**config.mk**
```make
export PLATFORM = asap7
export DESIGN_NAME = regfile_mp
export DESIGN_NICKNAME = d
export VERILOG_FILES = /design/src/rtl/regfile_pkg.sv /design/src/rtl/regfile_scoreboard.sv /design/src/rtl/regfile_mp.sv
export SDC_FILE = /design/constraint.sdc
export NUM_CORES = 2
export LEC_CHECK = 0
export ABC_AREA = 1
export BUFFER_PORTS_ARGS = -buffer_cell BUFx4_ASAP7_75t_R
export CAP_MARGIN = 15
export CORE_MARGIN = 1
export CORE_UTILIZATION = 31
export CORNER = TC
export DETAILED_ROUTE_END_ITERATION = 7
export PLACE_DENSITY = 0.57
export REMOVE_ABC_BUFFERS = 1
export SKIP_CTS_REPAIR_TIMING = 1
export SYNTH_ARGS = -nofsm -noshare
export SYNTH_HDL_FRONTEND = slang
export SYNTH_HIERARCHICAL = 1
export SYNTH_MINIMUM_KEEP_SIZE = 0
export SYNTH_SLANG_ARGS = --single-unit
```
**constraint.sdc**
```tcl
# times in ps, capacitances in fF
create_clock -name clk -period 651 [get_ports clk]
set_input_delay 130.2 -clock clk [delete_from_list [all_inputs] [get_ports clk]]
set_output_delay 130.2 -clock clk [all_outputs]
set_load 2 [all_outputs]
```
**src/rtl/regfile_pkg.sv**
```systemverilog
// Shared defaults and types for the multi-port register file and its busy scoreboard.
package regfile_pkg;

    localparam int DEF_XLEN  = 32;
    localparam int DEF_NREGS = 32;
    localparam int DEF_AW    = $clog2(DEF_NREGS);
    localparam int ZERO_REG  = 0;

    typedef logic signed [DEF_XLEN-1:0] xlen_t;
    typedef logic        [DEF_AW-1:0]   reg_addr_t;

endpackage

```
**src/rtl/regfile_scoreboard.sv**
```systemverilog
// Per-register pending-write flags: set on issue, cleared on writeback, with
// combinational release when the writeback lands in the same cycle as the read.
module regfile_scoreboard
    import regfile_pkg::*;
#(
    parameter  int NREGS  = DEF_NREGS,
    parameter  int NUM_RD = 2,
    parameter  int NUM_WR = 1,
    localparam int AW     = $clog2(NREGS)
) (
    input  logic                 clk,
    input  logic                 rstn,
    input  logic [NUM_RD*AW-1:0] rd_addr,
    output logic [NUM_RD-1:0]    rd_busy,
    input  logic [NUM_WR-1:0]    wr_en,
    input  logic [NUM_WR*AW-1:0] wr_addr,
    input  logic                 iss_en,
    input  logic [AW-1:0]        iss_addr
);

    logic [NREGS-1:0] busy;
    logic [NREGS-1:0] busy_next;

    // NOTE: combinational blocks use blocking '=' so later statements see the
    // earlier updates; that ordering is what makes issue-set beat writeback-clear.
    always_comb begin
        // NOTE: assigning the full default first means every path drives
        // busy_next, so no latch can be inferred.
        busy_next = busy;
        for (int j = 0; j < NUM_WR; j++) begin
            if (wr_en[j]) busy_next[wr_addr[j*AW +: AW]] = 1'b0;
        end
        if (iss_en) busy_next[iss_addr] = 1'b1;
        busy_next[ZERO_REG] = 1'b0;
    end

    // NOTE: clocked state uses non-blocking '<=' so every flop samples
    // pre-edge values regardless of process ordering.
    always_ff @(posedge clk or negedge rstn) begin
        if (!rstn) busy <= '0;
        else       busy <= busy_next;
    end

    always_comb begin
        rd_busy = '0;
        for (int i = 0; i < NUM_RD; i++) begin
            logic [AW-1:0] a;
            logic          hit;
            a   = rd_addr[i*AW +: AW];
            hit = 1'b0;
            for (int j = 0; j < NUM_WR; j++) begin
                if (wr_en[j] && (wr_addr[j*AW +: AW] == a)) hit = 1'b1;
            end
            rd_busy[i] = busy[a] & ~hit;
        end
    end

endmodule

```
**src/rtl/regfile_mp.sv**
```systemverilog
// Multi-port integer register file with write-through bypass, hardwired x0,
// an unbypassed debug port and a pending-write scoreboard for hazard stalls.
module regfile_mp
    import regfile_pkg::*;
#(
    parameter  int XLEN   = DEF_XLEN,
    parameter  int NREGS  = DEF_NREGS,
    parameter  int NUM_RD = 2,
    parameter  int NUM_WR = 1,
    localparam int AW     = $clog2(NREGS)
) (
    input  logic                   clk,
    input  logic                   rstn,
    input  logic [NUM_RD*AW-1:0]   rd_addr,
    output logic [NUM_RD*XLEN-1:0] rd_data,
    output logic [NUM_RD-1:0]      rd_busy,
    input  logic [NUM_WR-1:0]      wr_en,
    input  logic [NUM_WR*AW-1:0]   wr_addr,
    input  logic [NUM_WR*XLEN-1:0] wr_data,
    input  logic                   iss_en,
    input  logic [AW-1:0]          iss_addr,
    input  logic [AW-1:0]          dbg_addr,
    output logic [XLEN-1:0]        dbg_data
);

    logic [XLEN-1:0]   mem [NREGS];
    logic [NUM_WR-1:0] wr_live;

    // Reset must hide in-flight writeback data on the bypass path as well.
    assign wr_live = wr_en & {NUM_WR{rstn}};

    // NOTE: the whole array is reset because software relies on every
    // register reading 0 after reset; this rules out a RAM macro here.
    always_ff @(posedge clk or negedge rstn) begin
        if (!rstn) begin
            for (int r = 0; r < NREGS; r++) mem[r] <= '0;
        end else begin
            // Ascending order: the highest-index port's assignment lands last.
            for (int j = 0; j < NUM_WR; j++) begin
                if (wr_en[j] && (wr_addr[j*AW +: AW] != '0))
                    mem[wr_addr[j*AW +: AW]] <= wr_data[j*XLEN +: XLEN];
            end
        end
    end

    always_comb begin
        rd_data = '0;
        for (int i = 0; i < NUM_RD; i++) begin
            logic [AW-1:0]   a;
            logic [XLEN-1:0] d;
            a = rd_addr[i*AW +: AW];
            d = mem[a];
            for (int j = 0; j < NUM_WR; j++) begin
                if (wr_live[j] && (wr_addr[j*AW +: AW] == a) && (a != '0))
                    d = wr_data[j*XLEN +: XLEN];
            end
            rd_data[i*XLEN +: XLEN] = d;
        end
    end

    // mem[0] is cleared by reset and never written, so no explicit x0 mux.
    assign dbg_data = mem[dbg_addr];

    regfile_scoreboard #(
        .NREGS  (NREGS),
        .NUM_RD (NUM_RD),
        .NUM_WR (NUM_WR)
    ) u_scoreboard (
        .clk      (clk),
        .rstn     (rstn),
        .rd_addr  (rd_addr),
        .rd_busy  (rd_busy),
        .wr_en    (wr_en),
        .wr_addr  (wr_addr),
        .iss_en   (iss_en),
        .iss_addr (iss_addr)
    );

endmodule

```
==> parameters.txt <==
Parameter                              Value

Outcome
  Run status    finished, final reports clean

Critical path
  CP arrival    517 ps
  Crit path buffers/inverters    4
  Master of the slowest instance on the critical path    AOI211x1_ASAP7_75t_R
  Gate family responsible for the most delay along the worst path    compound AO/OA/AOI/OAI gates
  Type of the setup path with the least slack    input port to output pin
  Largest stage delay on the critical path    62 ps
  Critical path's most frequent cell    OAI21x1_ASAP7_75t_R
  Critical Path Start Type    input port
  Worst path required time    521 ps
  Capturing element type of the critical path    output pin
  Critical path fanouts, max    68
  Ordered cell list for the critical path    BUFx12 -> INVx4 -> BUFx10 -> AOI211x1 -> OAI21x1 -> AOI21x1 -> OAI21x1 -> NAND2x1 -> BUFx4

Routing
  First-pass detailed-route iteration total    5
  DR WL M4    5440 microns
  Count of vias placed by the detailed router    about 100k
  Via density per instance    8.90
  Remaining antenna violation count    0
  WL per Instance    3.83 microns
  Detailed Route Iter0 Violations    1912
  M3 Wirelength    21000 microns
  Wl on M2    16400 microns
  Detailed-route DRC error count    0
  Total length of routed wires    43500 microns

Placed design
  Post-DP HPWL    27100 microns
  Final weighted congestion in routability-driven placement    0.584
  Number of buffers inserted by port buffering    158

Yosys
  Register bit total from synthesis    1023
  Total standard cell area after synthesis    roughly 1300 sq um
  Yosys warning count    33
  Main synth FF type    DFFASRHQNx1_ASAP7_75t_R
  Number of distinct library cells after synthesis    36
  Most area-consuming cells after synthesis    DFFASRHQNx1_ASAP7_75t_R, OAI21x1_ASAP7_75t_R, AOI211x1_ASAP7_75t_R, NOR2x1_ASAP7_75t_R, NAND2x1_ASAP7_75t_R
  Biggest area consumer among synthesized cells    DFFASRHQNx1_ASAP7_75t_R
  Async S/R FF share, synth    1.00
  Count of mapped cells out of synthesis    about 10000
  Area share of the largest cell type after synthesis    0.309
  Mean cell area of the mapped netlist    between 0.1 and 0.15 sq um
  Sequential-to-total area share from yosys stat    0.309

Power
  Total power per unit cell area    4810 nW/um^2
  Cell leakage power    around 0.91 uW
  Max rail drop VDD    a little over 0.003 V
  Total Power Consumption    6470 uW

STA
  Final-report hold violation count    0
  Final setup violation count    0
  Number of slew-limit violations in the final report    0
  Share of the clock period used by the worst path after layout    0.994
  Final critical path time including I/O delays and setup    647 ps
  Worst-Margin Slew    295 ps
  Relative max-transition margin    0.0796
  Maximum clock skew at final layout    0 ps
  Maximum clock frequency    around 1.5 GHz
  Unrepaired setup endpoints after global routing    false
  Worst Hold Margin    just over 20 ps

Cells and area
  Synth-to-Final Area Change    7.18%
  Count of fill cells added during filler insertion    19700
  Combined flip-flop and latch cell area    388 sq um
  Number of nets in the final layout    ~11000
  Diodes inserted    0
  Multi-input combinational cell area    763 sq um
  Proportion of layout cells with a drive suffix above 1    0.188

CTS
  Clock latency of the later-clocked register in the worst-skew pair    106 ps
  Master cell of the clock root buffer    BUFx16f_ASAP7_75t_R
  Buffers from clock root to sink, at most    3
  H-tree level count    2
  Clock tree from TritonCTS    built
  Count of clock tree sinks    1023
  Clock transition time at the flip-flop clock pins of the worst setup and hold paths    15 ps
  TritonCTS Buffers    60

Worst hold path
  Worst hold path type    input port to asynchronous set/reset pin

Floorplan
  Placeable core region    between 4000 and 5000 sq um
  Area enclosed by the die boundary    4310 sq um
  Number of rows in the core area    235
  Die width    65.7 microns
  Number of I/O pins    159
  Overall die height    65.7 microns
  Initial standard-cell utilization of the core    0.311

Run
  Max-cap violations    0

Global routing
  Aggregate global routing overflow    0
  Overall routing resource usage    0.117
  Number of global-route vias before repair    around 83000
  Wire length of the first global-routing pass    around 60000 microns
  Largest net degree at the start of global routing    104
[flip-flops by register name (all words and copies together) (netlist names)]
register           cells
mem                  992
u_scoreboard/busy     31
[where the power goes]
| part | switching, uW | internal, uW | leakage, uW |
|---|---|---|---|
| clock network | 756 | 1070 | 0.0517 |
| logic | 1270 | 941 | 0.682 |
| registers | 417 | 2020 | 0.178 |
| total | 2440 | 4030 | 0.912 |
[worst paths after layout]
path,startpoint,to,slack (ps),cells past startpoint
hold / removal,rstn,mem[49],20,1
setup reg to reg,mem[419],mem[419],496,2
setup / recovery,dbg_addr[0],dbg_data[25],4,9
hold reg to reg,u_scoreboard/busy[28],u_scoreboard/busy[28],69,2
min in group clk,wr_data[28],mem[924],60,2
max in group asynchronous,rstn,mem[406],286,4
[synthesized netlist by cell type (17+ instances only)]
| cell type | count |
|---|---|
| AND2x2_ASAP7_75t_R | 758 |
| AND3x1_ASAP7_75t_R | 33 |
| AO21x1_ASAP7_75t_R | 931 |
| AOI211x1_ASAP7_75t_R | 687 |
| AOI21x1_ASAP7_75t_R | 651 |
| BUFx2_ASAP7_75t_R | 664 |
| BUFx3_ASAP7_75t_R | 188 |
| BUFx5_ASAP7_75t_R | 30 |
| DFFASRHQNx1_ASAP7_75t_R | 1023 |
| INVx1_ASAP7_75t_R | 713 |
| NAND2x1_ASAP7_75t_R | 1014 |
| NAND2x2_ASAP7_75t_R | 35 |
| NOR2x1_ASAP7_75t_R | 1183 |
| NOR3x1_ASAP7_75t_R | 17 |
| OA21x2_ASAP7_75t_R | 454 |
| OAI21x1_ASAP7_75t_R | 1320 |
| OAI22x1_ASAP7_75t_R | 19 |
| OR2x2_ASAP7_75t_R | 57 |
| OR3x1_ASAP7_75t_R | 26 |
[routing by layer]
metal  global-route usage  part of all wire
M5                 0.0118             0.014
M4                 0.0273              0.13
M7                      0                 0
M6                      0          0.000092
M2                  0.291              0.38
M3                  0.237              0.48
[per-stage QoR]
stage               instances  cell area, sq um  setup slack [ps]  setup TNS (ps)   util
global route            11400              1350             0.780               0  0.334
floorplan                9996              1230             -1829          -94449      -
finish                  11400              1350              4.09               0  0.334
global placement        11200              1310              44.2               0  0.325
CTS                     11400              1350              46.2               0  0.334
detailed placement      11200              1310              46.3               0  0.325
[placed cells by master, fill, tap and decap left out, types with 35 or more instances in the layout]
cell type                synthesis  final
BUFx4_ASAP7_75t_R               15    147
NAND2x2_ASAP7_75t_R             35     35
AND2x2_ASAP7_75t_R             758    758
BUFx6f_ASAP7_75t_R              12    143
TIEHIx1_ASAP7_75t_R              2   1023
NAND2x1_ASAP7_75t_R           1014   1014
INVx1_ASAP7_75t_R              713    706
BUFx24_ASAP7_75t_R               0     60
AO21x1_ASAP7_75t_R             931    931
OA21x2_ASAP7_75t_R             454    454
OR2x2_ASAP7_75t_R               57     57
DFFASRHQNx1_ASAP7_75t_R       1023   1023
BUFx10_ASAP7_75t_R               0     39
BUFx3_ASAP7_75t_R              188    212
OAI21x1_ASAP7_75t_R           1320   1320
NOR2x1_ASAP7_75t_R            1183   1183
AOI211x1_ASAP7_75t_R           687    687
AOI21x1_ASAP7_75t_R            651    651
[logic make-up after synthesis]
| family | share of synthesized area |
|---|---|
| AOI/OAI and AO/OA | 0.383 |
| xor gates and xnor gates | 0.00191 |
| buffers and inverters | 0.0841 |
| DFF | 0.309 |
| other | 0.0000696 |
| and+or+nand+nor | 0.222 |
[final cells by class]
class / instances / area share
Tie cell: 1023 / 0.0332
Multi-Input combinational cell: 7221 / 0.567
Tap cell: 707 / 0.0153
Clock inverter: 19 / 0.00173
Clock buffer: 93 / 0.0230
Inverter: 729 / 0.0248
Timing Repair Buffer: 543 / 0.0475
Sequential cell: 1023 / 0.288
Note: power is estimated with default switching activity, not from simulation.
